===== src/rtl/dir_cmd_queue.sv =====
// Direction command queue between the PS/2 key decoder and the game logic controller.
// Optional build macro DIR_QUEUE_OVERWRITE_EN: a push into a full queue replaces the tail instead of dropping.
module dir_cmd_queue #(
  parameter int unsigned DEPTH   = 4,
  parameter int unsigned AW      = $clog2(DEPTH),
  parameter logic [1:0]  RST_DIR = 2'b11
) (
  input  logic          clk,
  input  logic          rst_n,
  input  logic [1:0]    dir_in,
  input  logic          dir_vld_in,
  input  logic          mv_in,
  input  logic          clr_in,
  output logic [1:0]    cur_dir_out,
  output logic [1:0]    head_dir_out,
  output logic [AW:0]   count_out,
  output logic          empty_out,
  output logic          full_out,
  output logic          rej_out,
  output logic          drop_out
);

  localparam int unsigned CW = AW + 1;

  logic [1:0]    mem_q [DEPTH];
  logic [AW-1:0] rd_ptr_q, wr_ptr_q;
  logic [AW:0]   count_q;
  logic [1:0]    cur_dir_q;
  logic          empty_q, full_q, rej_q, drop_q;

  logic [AW-1:0] rd_ptr_d, wr_ptr_d, tail_ptr;
  logic [AW:0]   count_d;
  logic [1:0]    cur_dir_d, ref_dir;
  logic          empty_d, full_d, rej_d, drop_d;
  logic          is_full, is_empty, pop_ok, push_req, filter_hit, push_ok;
  logic          mem_we;
  logic [AW-1:0] mem_wa;

  // Filter reference and push/pop qualification, all sampled before this cycle's pop.
  always_comb begin
    tail_ptr = wr_ptr_q - AW'(1);
    is_full  = (count_q == CW'(DEPTH));
    is_empty = (count_q == '0);
    pop_ok   = mv_in && !is_empty && !clr_in;
    push_req = dir_vld_in && !clr_in;
`ifdef DIR_QUEUE_OVERWRITE_EN
    // An overwrite replaces the tail, so it is filtered against the entry before the tail.
    if (is_empty)
      ref_dir = cur_dir_q;
    else if (is_full && !pop_ok)
      ref_dir = mem_q[wr_ptr_q - AW'(2)];
    else
      ref_dir = mem_q[tail_ptr];
`else
    ref_dir = is_empty ? cur_dir_q : mem_q[tail_ptr];
`endif
    filter_hit = (dir_in == ref_dir) || (dir_in == (ref_dir ^ 2'b01));
    push_ok    = push_req && !filter_hit && (!is_full || pop_ok);
  end

  // Next-state computation for pointers, count, committed direction and status.
  always_comb begin
    rd_ptr_d  = rd_ptr_q;
    wr_ptr_d  = wr_ptr_q;
    count_d   = count_q;
    cur_dir_d = cur_dir_q;
    rej_d     = 1'b0;
    drop_d    = 1'b0;
    mem_we    = 1'b0;
    mem_wa    = wr_ptr_q;

    if (clr_in) begin
      rd_ptr_d  = '0;
      wr_ptr_d  = '0;
      count_d   = '0;
      cur_dir_d = RST_DIR;
    end else begin
      rej_d = push_req && filter_hit;
`ifdef DIR_QUEUE_OVERWRITE_EN
      if (push_req && !filter_hit && is_full && !pop_ok) begin
        mem_we = 1'b1;
        mem_wa = tail_ptr;
      end
`else
      drop_d = push_req && !filter_hit && is_full && !pop_ok;
`endif
      if (push_ok) begin
        mem_we   = 1'b1;
        mem_wa   = wr_ptr_q;
        wr_ptr_d = wr_ptr_q + AW'(1);
      end
      if (pop_ok) begin
        cur_dir_d = mem_q[rd_ptr_q];
        rd_ptr_d  = rd_ptr_q + AW'(1);
      end
      count_d = count_q + CW'(push_ok) - CW'(pop_ok);
    end

    empty_d = (count_d == '0);
    full_d  = (count_d == CW'(DEPTH));
  end

  always_ff @(posedge clk or negedge rst_n) begin
    if (!rst_n) begin
      for (int i = 0; i < int'(DEPTH); i++) mem_q[i] <= 2'b00;
      rd_ptr_q  <= '0;
      wr_ptr_q  <= '0;
      count_q   <= '0;
      cur_dir_q <= RST_DIR;
      empty_q   <= 1'b1;
      full_q    <= 1'b0;
      rej_q     <= 1'b0;
      drop_q    <= 1'b0;
    end else begin
      if (mem_we) mem_q[mem_wa] <= dir_in;
      rd_ptr_q  <= rd_ptr_d;
      wr_ptr_q  <= wr_ptr_d;
      count_q   <= count_d;
      cur_dir_q <= cur_dir_d;
      empty_q   <= empty_d;
      full_q    <= full_d;
      rej_q     <= rej_d;
      drop_q    <= drop_d;
    end
  end

  assign cur_dir_out  = cur_dir_q;
  assign head_dir_out = mem_q[rd_ptr_q];
  assign count_out    = count_q;
  assign empty_out    = empty_q;
  assign full_out     = full_q;
  assign rej_out      = rej_q;
  assign drop_out     = drop_q;

endmodule


===== config.mk =====
export PLATFORM = asap7
export DESIGN_NAME = dir_cmd_queue
export DESIGN_NICKNAME = d
export VERILOG_FILES = /design/src/rtl/dir_cmd_queue.sv
export SDC_FILE = /design/constraint.sdc
export NUM_CORES = 1
export LEC_CHECK = 0
export BUFFER_PORTS_ARGS = -buffer_cell BUFx4_ASAP7_75t_R
export CORE_ASPECT_RATIO = 0.75
export CORE_MARGIN = 1
export CORE_UTILIZATION = 52
export CORNER = BC
export DETAILED_ROUTE_END_ITERATION = 8
export PLACE_DENSITY_LB_ADDON = 0.12
export SLEW_MARGIN = 10
export SYNTH_ARGS = -nofsm -noshare
export SYNTH_HDL_FRONTEND = slang
export SYNTH_SLANG_ARGS = --single-unit

===== constraint.sdc =====
# times in ps, capacitances in fF
create_clock -name clk -period 270 [get_ports clk]
set_input_delay 13.5 -clock clk [delete_from_list [all_inputs] [get_ports clk]]
set_output_delay 13.5 -clock clk [all_outputs]
set_load 2 [all_outputs]

==> out/qor.yml, run 1 <==
status: "complete, but fails checks"
failed_checks: "negative setup slack"
cell_int_power_uw: 417
mappedNetlistArea_um2: 18.2
grt_start_max_net_pins: 22
cts-buffers-inserted: 3
netSwitchingPower_uw: 245
placed_cells_incl_taps: 212
clkLatencyLatePin_ps: 35
regArea_um2: 7.96
wl_m4_um: 35
synth_seq_area_share_pct: 43.8
final_antenna_net_count: 0
timing.final.crit_period_ps: 279
slew-limit-headroom_pct: 76.7
max-vdd-ir-drop_mv: 6.17
synth-warning-count: 1
wl_m2_um: 122
grt_overflow: 0
gate_count_of_the_mapped_netlist: 130
yosysTopAreaCellShare_pct: 43.8
power.total_uw: 662
wire_length_of_the_first_global_routing_pass_um: 552
finClkSkew_ps: 2.98
tritoncts: "built"
final_max_slew_viol_count: 0
peak_freq_mhz: 3590
drt_drc_violations_left: 0
utilization_pct: 71.3
final_area_um2: 23.4
final_cell_count_no_fill: 221
p_clk_share_pct: 11.4
min-delay-path-class: "input port to flop"
fin_ws_ps: -8.79
final_nets: 194
layout-drive-gt1-share_pct: 39.5
yosys_register_bits: 21
post_synth_main_area_contributors: "DFFASRHQNx1, NAND2x1, INVx1"
ios: 18
netSwitchingFraction_pct: 37.0
die_height_um: 7.12
antenna_fix_cells: 0
path_class: "flop to flop"
first_global_vias: 1228
via_count: 1283
critical_path_required_ps: 293
category_of_the_worst_setup_path_launch_point: "flop"
cts.reportedPaths.clkPinSlew_ps: 25
yosys.area.top_type: "DFFASRHQNx1"
syn_to_final_growth_pct: 28.7
synth_area_per_cell_um2: 0.140
floorplan.die.width_um: 8.83
synth.lib_cells_used.distinct: 29
floorplan.initialDensity_pct: 55.4
number_of_clock_sinks: 21
post_drt_wl_per_cell_um: 1.46
p_per_area_nw_per_um2: 28300
detailroute.wirelength.m3_um: 155
timing.critical_path.slowest_cell_delay_ps: 56
detailed_place_hpwl_um: 258
ctsResizeCount: 0
gp_congestion: 0.507
port-buffer-count: 17
hold_viol_final: 0
crit_top_cell: "XNOR2x2"
floorplan.core_area_um2: 32.8
num-fill-cells: 169
timing.critical_path.to_type: "flop"
cts.htree.levels: 1
power_frac_seq_pct: 28.1
rows: 18
routed_wl_um: 323
timing.critical_path.arrival_ps: 302
max_cap_violations: 0
clk_path_buf_depth: 2
detailed_place.area_um2: 22.6
crit_path_max_fanout: 5
avgViaCountPerCell: 5.81
fp.dieArea_um2: 62.8
timing.final.crit_share_pct: 103
ctsRootBufferMaster: "BUFx2"
firstDrtPassIters: 3
multiInputGateArea_um2: 8.76
part_of_the_total_power_dissipated_in_combinational_logic_pct: 60.4
cpMaxStageDelayCell: "DFFASRHQNx1"
max_slew.worst_pin.slew_ps: 74.7
cp_cell_sequence: "NAND2x1, OA211x2, OR3x4, AO31x2, OAI21x1, AND2x2, FAx1, XNOR2x2, XNOR2x2, NOR2x1, AND3x1"
detail_route.iter0.violations: 27
grt_use_total_pct: 7.02
final-setup-viol-count: 3
power.static_leakage_nw: 13.3
setup_repair_after_global_routing_missed_its_margin: "true"
finalHoldWorstSlack_ps: 2.20
[metrics by stage]
step | TNS (ps) | setup slack, ps
finish | -19.6 | -8.79
global route | -32.3 | -13.3
CTS | -26.1 | -11.4
detailed placement | -24.0 | -10.4
global placement | -7.54 | -4.75
floorplan | -32.4 | -18.2
[cells by family after synthesis]
kind of cell,count (synthesis),synth area share [%]
compound gates,25,15.3
simple gates,49,25.4
xor+xnor,7,6.34
fa+ha+maj,1,1.12
other cells,1,0.241
buf+inv,26,7.78
flops,21,43.8
[sequential cells by signal, indices dropped and copies added (netlist names)]
| register | count |
|---|---|
| count_out | 3 |
| cur_dir_out | 2 |
| drop_out | 1 |
| empty_out | 1 |
| full_out | 1 |
| mem_q | 8 |
| rd_ptr_q | 2 |
| rej_out | 1 |
| wr_ptr_q | 2 |
[path summary, 6_finish.rpt]
path / endpoint / slack (ps) / from / depth (start not counted)
max: full_out / -9 / wr_ptr_q[1] / 11
min reg2reg: mem_q[6] / 50 / mem_q[6] / 2
min: mem_q[3] / 2 / dir_in[1] / 2
min in group asynchronous: mem_q[7] / 12 / rst_n / 3
max reg2reg: full_out / -9 / wr_ptr_q[1] / 11
max in group asynchronous: cur_dir_out[1] / 221 / rst_n / 3
[cell usage after synthesis]
| cell | count |
|---|---|
| DFFASRHQNx1 | 21 |
| INVx1 | 21 |
| NAND2x1 | 13 |
| AO21x1 | 8 |
| OA21x2 | 8 |
| NOR2x1 | 7 |
| AND2x2 | 6 |
| OR3x1 | 6 |
| AND3x1 | 4 |
| OA211x2 | 4 |
| XNOR2x2 | 4 |
| OAI21x1 | 3 |
| OR2x2 | 3 |
| OR5x1 | 3 |
| AND4x1 | 2 |
| AND4x2 | 2 |
| BUFx2 | 2 |
| XNOR2x1 | 2 |
| AO31x2 | 1 |
| BUFx3 | 1 |
| BUFx4f | 1 |
| BUFx6f | 1 |
| FAx1 | 1 |
| NOR3x1 | 1 |
| OA31x2 | 1 |
| OR3x4 | 1 |
| OR4x2 | 1 |
| TIEHIx1 | 1 |
| XOR2x2 | 1 |
[layout by cell type, fill, tap and decap left out]
cell         netlist  final
AO31x2             1      1
XNOR2x1            2      2
FAx1               1      1
AO21x1             8      8
BUFx4              0     17
AND3x2             0      1
OA21x2             8      8
AND4x2             2      2
XOR2x2             1      1
XNOR2x2            4      4
NOR2x1             7      7
TIEHIx1            1     21
OR2x2              3      3
OR3x1              6      6
OA211x2            4      4
OR5x1              3      3
OR4x2              1      1
AND2x2             6      6
NAND2x1           13     13
BUFx12             0      1
DFFASRHQNx1       21     21
NOR3x1             1      1
OA31x2             1      1
AND3x1             4      3
BUFx3              1     14
OAI21x1            3      3
OR3x4              1      1
AND4x1             2      2
BUFx2              2      8
INVx1             21     21
[area by class of cell]
type,count,area share [%]
tie,21,3.93
sequential,21,34.0
clock buffer,4,1.93
inverter,21,3.93
tap,36,4.49
multi-input combinational,82,37.5
timing repair buffer,36,14.2
[power groups by stage]
stage | Combinational (mW) | Sequential, mW | Clock [mW]
4_1_cts | 0.400 | 0.186 | 0.0779
2_1_floorplan | 0.284 | 0.186 | 0
3_3_place_gp | 0.391 | 0.189 | 0
5_1_grt | 0.415 | 0.189 | 0.0809
3_5_place_dp | 0.398 | 0.190 | 0
6_report | 0.400 | 0.186 | 0.0757
[critical path: cells and delay by family (launching register included)]
kind / cells / cell delay, ps
AOI/OAI and AO/OA: 3 / 55
xor gates and xnor gates: 2 / 52
adders and majority gates: 1 / 14
DFF: 1 / 56
and+or+nand+nor: 5 / 89
[repair_timing]
| action | 4_1_cts | 5_1_grt |
|---|---|---|
| hold buffers | 4 | 1 |
| pin swaps | 4 | 2 |
| endpoints found under the hold margin | 27 | 1 |
| setup endpoints to repair | 3 | 4 |
| setup buffers | 0 | 0 |
[layer usage]
| metal | part of all wire (%) | global-route usage, % | vias to the layer above |
|---|---|---|---|
| M1 | - | - | 508 |
| M2 | 38 | 15.9 | 691 |
| M3 | 48 | 14.0 | 71 |
| M4 | 11 | 2.78 | 13 |
| M5 | 2.8 | 1.63 | 0 |
| M6 | 0 | 0 | 0 |
| M7 | 0 | 0 | - |
No activity file was read; power rests on OpenSTA's default activity.
==> inputs of run 2 (changes only) <==
- SKIP_CTS_REPAIR_TIMING: unset -> 1
==> run 2 against run 1 <==
The run still ends with negative setup slack unresolved. Setup slack lost 2.2 ps. Register-to-register slack worse by 2 ps. Largest cell class unchanged. Largest power group unchanged. Count of clock-buffer cells in the layout unchanged.
==> out/qor.yml, run 2 (same netlist as run 1, synthesis figures left out) <==
tritoncts: "built"
netSwitchingFraction_pct: 36.9  # -0.078 points
port-buffer-count: 17  # unchanged
floorplan.die.width_um: 8.83  # unchanged
final_nets: 195  # +0.52%
category_of_the_worst_setup_path_launch_point: "flop"
timing.final.crit_period_ps: 281  # +2.16 ps
layout-drive-gt1-share_pct: 39.8  # +0.33 points
p_per_area_nw_per_um2: 28500  # +0.52%
timing.critical_path.slowest_cell_delay_ps: 56  # about the same
p_clk_share_pct: 11.3  # about the same
peak_freq_mhz: 3560  # -0.77%
max_flop_register: "mem_q"
post_drt_wl_per_cell_um: 1.46  # +0.17%
cpMaxStageDelayCell: "DFFASRHQNx1"
timing.critical_path.arrival_ps: 304  # +2 ps
final.setup.tns_ps: -26.1  # -6.48 ps
fp.dieArea_um2: 62.8  # unchanged
grt_start_max_net_pins: 22  # unchanged
finClkSkew_ps: 2.95  # -0.0325 ps
setup_repair_after_global_routing_missed_its_margin: "true"
floorplan.initialDensity_pct: 55.4  # unchanged
cts-buffers-inserted: 3  # unchanged
largest_register_ffs: 8  # unchanged
crit_top_cell: "XNOR2x2"
power.static_leakage_nw: 13.4  # +0.93%
via_count: 1283  # unchanged
detail_route.iter0.violations: 37  # +37%
min-delay-path-class: "input port to flop"
cts.htree.levels: 1  # unchanged
firstDrtPassIters: 3  # unchanged
fin_ws_ps: -11.0  # -2.16 ps
crit_path_max_fanout: 5  # unchanged
drt_drc_violations_left: 0  # unchanged
clk_path_buf_depth: 2  # unchanged
detailed_place_hpwl_um: 258  # unchanged
critical_path_required_ps: 293  # about the same
path_class: "flop to flop"
max-vdd-ir-drop_mv: 6.17  # -0.13%
routed_wl_um: 325  # +0.62%
ctsRootBufferMaster: "BUFx2"
antenna_fix_cells: 0  # unchanged
final_max_slew_viol_count: 0  # unchanged
first_global_vias: 1223  # -0.41%
grt_use_total_pct: 6.87  # -0.15 points
timing.final.crit_share_pct: 104  # +0.80 points
avgViaCountPerCell: 5.78  # -0.45%
cts.reportedPaths.clkPinSlew_ps: 25  # about the same
rows: 18  # unchanged
place_ws_ps: -10.4  # unchanged
power.total_uw: 668  # +0.90%
final_antenna_net_count: 0  # unchanged
gp_congestion: 0.507  # unchanged
clkLatencyLatePin_ps: 35  # about the same
power_frac_seq_pct: 27.9  # -0.2 points
grt_overflow: 0  # unchanged
failed_checks: "negative setup slack"
floorplan.core_area_um2: 32.8  # unchanged
part_of_the_total_power_dissipated_in_combinational_logic_pct: 60.8  # +0.4 points
number_of_clock_sinks: 21  # unchanged
netSwitchingPower_uw: 247  # +0.68%
hold_viol_final: 0  # unchanged
wire_length_of_the_first_global_routing_pass_um: 540  # -2.2%
finalHoldWorstSlack_ps: 2.35  # +0.154 ps
max_cap_violations: 0  # unchanged
commonest_cells_after_routing_fill_and_taps_aside: "INVx1, DFFASRHQNx1, TIEHIx1"
final-setup-viol-count: 3  # unchanged
cell_int_power_uw: 421  # +1.0%
timing.critical_path.to_type: "flop"
slew-limit-headroom_pct: 76.7  # about the same
cp_cell_sequence: "NAND2x1, OA211x2, OR3x4, AO31x2, OAI21x1, AND2x2, FAx1, XNOR2x2, XNOR2x2, NOR2x1, AND3x1"
status: "complete, but fails checks"
ios: 18  # unchanged
max_slew.worst_pin.slew_ps: 74.4  # -0.243 ps
die_height_um: 7.12  # unchanged
syn_to_final_growth_pct: 29.2
[run 2: changes by cell type in the layout (fill, tap and decap cells not counted), sizes merged]
cell	previous run	this run
BUF	40	41
[run 2: worst paths after layout]
| path | from | endpoint | slack (ps) | depth (start not counted) |
|---|---|---|---|---|
| setup / recovery | wr_ptr_q[1] | full_out | -11 | 11 |
| hold / removal | dir_in[1] | mem_q[3] | 2 | 2 |
| setup reg to reg | wr_ptr_q[1] | full_out | -11 | 11 |
| hold reg to reg | mem_q[6] | mem_q[6] | 50 | 2 |
| max in group asynchronous | rst_n | empty_out | 220 | 3 |
| min in group asynchronous | rst_n | mem_q[7] | 12 | 3 |
[run 2: worst max-delay path, delay by kind of cell (launching register included)]
kind / cells / cell delay [ps]
simple gates: 5 / 90
compound gates: 3 / 56
flops: 1 / 56
xor+xnor: 2 / 52
fa+ha+maj: 1 / 14
[run 2: metrics by stage]
step	utilization, %	instance area [µm²]	instances
4_1_cts	70.2	23.0	216
3_5_place_dp	68.8	22.6	212
5_1_grt	71.6	23.5	222
6_report	71.6	23.5	222
2_1_floorplan	-	19.1	150
3_3_place_gp	68.8	22.6	212
[run 2: power by group through the flow]
| stage | registers, mW | logic (mW) | clock network [mW] |
|---|---|---|---|
| 2_1_floorplan | 0.186 | 0.284 | 0 |
| 3_3_place_gp | 0.189 | 0.391 | 0 |
| 3_5_place_dp | 0.190 | 0.398 | 0 |
| 5_1_grt | 0.189 | 0.421 | 0.0809 |
| 6_report | 0.186 | 0.406 | 0.0755 |
| 4_1_cts | 0.186 | 0.399 | 0.0779 |
[run 2: area by class of cell]
cell class	instances	area, µm²
fillers	164	9.33
multi-input cells	82	8.76
flip-flops and latches	21	7.96
repair buffers	37	3.41
well taps	36	1.05
inverters	21	0.919
tie cells	21	0.919
clock buffers	4	0.452
[run 2: routing by layer]
metal	track usage, %	vias up	wire (µm)
M7	0	-	0
M5	1.63	0	8
M3	13.8	77	156
M4	2.91	11	40
M2	15.1	685	120
M1	-	510	-
M6	0	0	0
==> inputs of run 3 (changes only) <==
- CORE_MARGIN: 1 -> unset
- CORE_UTILIZATION: 52 -> 39
- SKIP_LAST_GASP: unset -> 1
==> run 3 against run 2 <==
The flow still finishes with violations (negative setup slack). Sequential power is essentially flat. Clock skew increased by 0.38 ps. Sequential cell count did not move. Power fell by 1.1%. Sequential share of layout area is 0.25 points lower. Global-route usage down 1.5 points. Register-to-register slack is essentially flat. Largest power group unchanged. Highest routed layer unchanged.
==> out/qor.yml, run 3 (same netlist as run 1, synthesis figures left out) <==
via_count: 1287  # +0.31%
port-buffer-count: 17  # unchanged
rows: 21  # +3
cp_cell_sequence: "NAND2x1, OA211x2, OR3x4, AO31x2, OAI21x1, AND2x2, FAx1, XNOR2x2, XNOR2x2, AND4x1, OR3x1"
timing.critical_path.to_type: "flop"
wl_m4_um: 23  # -43%
gp_congestion: 0.489  # -3.5%
timing.critical_path.slowest_cell_delay_ps: 58  # about the same
layout-drive-gt1-share_pct: 39.8  # unchanged
syn_to_final_growth_pct: 30.2
firstDrtPassIters: 2  # -1
final_max_slew_viol_count: 0  # unchanged
netSwitchingFraction_pct: 36.8  # -0.10 points
cpMaxStageDelayCell: "DFFASRHQNx1"
netSwitchingPower_uw: 243  # -1.4%
cts.htree.levels: 1  # unchanged
wl_m2_um: 145  # +21%
final_nets: 195  # unchanged
final-setup-viol-count: 3  # unchanged
wire_length_of_the_first_global_routing_pass_um: 540  # unchanged
fin_ws_ps: -10.4  # +0.567 ps
p_per_area_nw_per_um2: 27900  # -1.8%
finalHoldWorstSlack_ps: 1.73  # -0.626 ps
peak_freq_mhz: 3570  # +0.20%
power.total_uw: 661  # -1.1%
final_antenna_net_count: 0  # unchanged
min-delay-path-class: "input port to flop"
routed_wl_um: 321  # -1.2%
status: "complete, but fails checks"
commonest_cells_after_routing_fill_and_taps_aside: "INVx1, DFFASRHQNx1, TIEHIx1"
floorplan.die.width_um: 9.88  # +12%
part_of_the_total_power_dissipated_in_combinational_logic_pct: 60.3  # -0.5 points
path_class: "flop to flop"
max_slew.worst_pin.slew_ps: 75.1  # +0.654 ps
timing.critical_path.arrival_ps: 304  # about the same
detailed_place.area_um2: 22.8  # +1.2%
timing.final.crit_period_ps: 280  # -0.567 ps
clk_path_buf_depth: 2  # unchanged
antenna_fix_cells: 0  # unchanged
floorplan.core_area_um2: 44.4  # +35%
tritoncts: "built"
timing.final.crit_share_pct: 104  # -0.21 points
grt_overflow: 0  # unchanged
number_of_clock_sinks: 21  # unchanged
place_ws_ps: -7.97  # +2.45 ps
fp.dieArea_um2: 78.2  # +24%
worst_r2r_endpoint: "empty_out"
rr_startpoint: "wr_ptr_q[1]"
post_drt_wl_per_cell_um: 1.41  # -3.8%
drt_drc_violations_left: 0  # unchanged
avgViaCountPerCell: 5.64  # -2.3%
cp_top_family: "simple AND/OR/NAND/NOR gates"
finClkSkew_ps: 3.33  # +0.376 ps
utilization_pct: 53.3  # -18 points
first_global_vias: 1222  # -0.082%
crit_path_start: "wr_ptr_q[1]"
max_cap_violations: 0  # unchanged
reg2reg_depth: 11  # unchanged
cts-buffers-inserted: 3  # unchanged
ios: 18  # unchanged
detail_route.iter0.violations: 25  # -32%
detailroute.wirelength.m3_um: 140  # -10%
max_flop_register: "mem_q"
clkLatencyLatePin_ps: 35  # about the same
failed_checks: "negative setup slack"
grt_start_max_net_pins: 22  # unchanged
grt_use_total_pct: 5.40  # -1.5 points
timing.reg2reg.setup_slack_ps: -10  # about the same
detailed_place_hpwl_um: 260  # +0.54%
slew-limit-headroom_pct: 76.5  # -0.20 points
floorplan.initialDensity_pct: 40.9  # -14 points
setup_repair_after_global_routing_missed_its_margin: "true"
crit_top_cell: "XNOR2x2"
power.static_leakage_nw: 13.4  # -0.20%
category_of_the_worst_setup_path_launch_point: "flop"
worst_setup_path_endpoint: "empty_out"
timing.hold.worst_path_depth: 2  # unchanged
largest_register_ffs: 8  # unchanged
critical_path_required_ps: 294  # about the same
path_buf_inv: 0  # unchanged
cell_int_power_uw: 417  # -0.95%
final_area_um2: 23.6  # +0.75%
power_frac_seq_pct: 28.2  # +0.3 points
p_clk_share_pct: 11.5  # +0.2 points
crit_path_max_fanout: 5  # unchanged
hold_viol_final: 0  # unchanged
cp.depth: 11  # unchanged
max-vdd-ir-drop_mv: 7.41  # +20%
die_height_um: 7.91  # +11%
ctsRootBufferMaster: "BUFx2"
cts.reportedPaths.clkPinSlew_ps: 25  # about the same
run 3: cell counts in the layout (fill, tap and decap cells not counted):
No cell type changed its count.
run 3: worst register-to-register path, delay by kind of cell (launching register included):
kind,cells,stage delay (ps)
flops,1,58
compound gates,3,56
xor+xnor,2,47
simple gates,5,96
fa+ha+maj,1,13
run 3: metrics by stage:
step	cells	TNS, ps
2_1_floorplan	150	-32.4
4_1_cts	223	-27.8
5_1_grt	228	-35.6
6_report	228	-21.7
3_5_place_dp	219	-14.8
3_3_place_gp	219	-8.04
run 3: final cells by class:
class,instances,area [µm²]
Tie cell,21,0.919
Inverter,21,0.919
Timing Repair Buffer,37,3.41
Fill cell,235,20.7
Multi-Input combinational cell,82,8.76
Clock buffer,4,0.452
Sequential cell,21,7.96
Tap cell,42,1.22
run 3: layer usage:
layer  GRT usage [%]  part of all wire (%)
M7                 0                     0
M5             0.861                   3.4
M2              12.9                    45
M4              2.17                   7.2
M3              10.5                    44
M6                 0                     0
run 3: worst min path at each step:
stage / from / end / slack (ps)
after floorplan: rst_n / cur_dir_out[0] / -12
after global placement: rst_n / drop_out / 22
after detailed placement: rst_n / drop_out / 22
after CTS: rst_n / drop_out / -20
after global routing: dir_in[1] / mem_q[5] / 1
final: dir_in[1] / mem_q[5] / 2
run 3: power groups by stage:
stage	clock network, mW	registers [mW]	logic (mW)
3_3_place_gp	0	0.189	0.395
4_1_cts	0.0779	0.186	0.398
5_1_grt	0.0801	0.189	0.415
6_report	0.0760	0.187	0.398
2_1_floorplan	0	0.186	0.284
3_5_place_dp	0	0.190	0.397
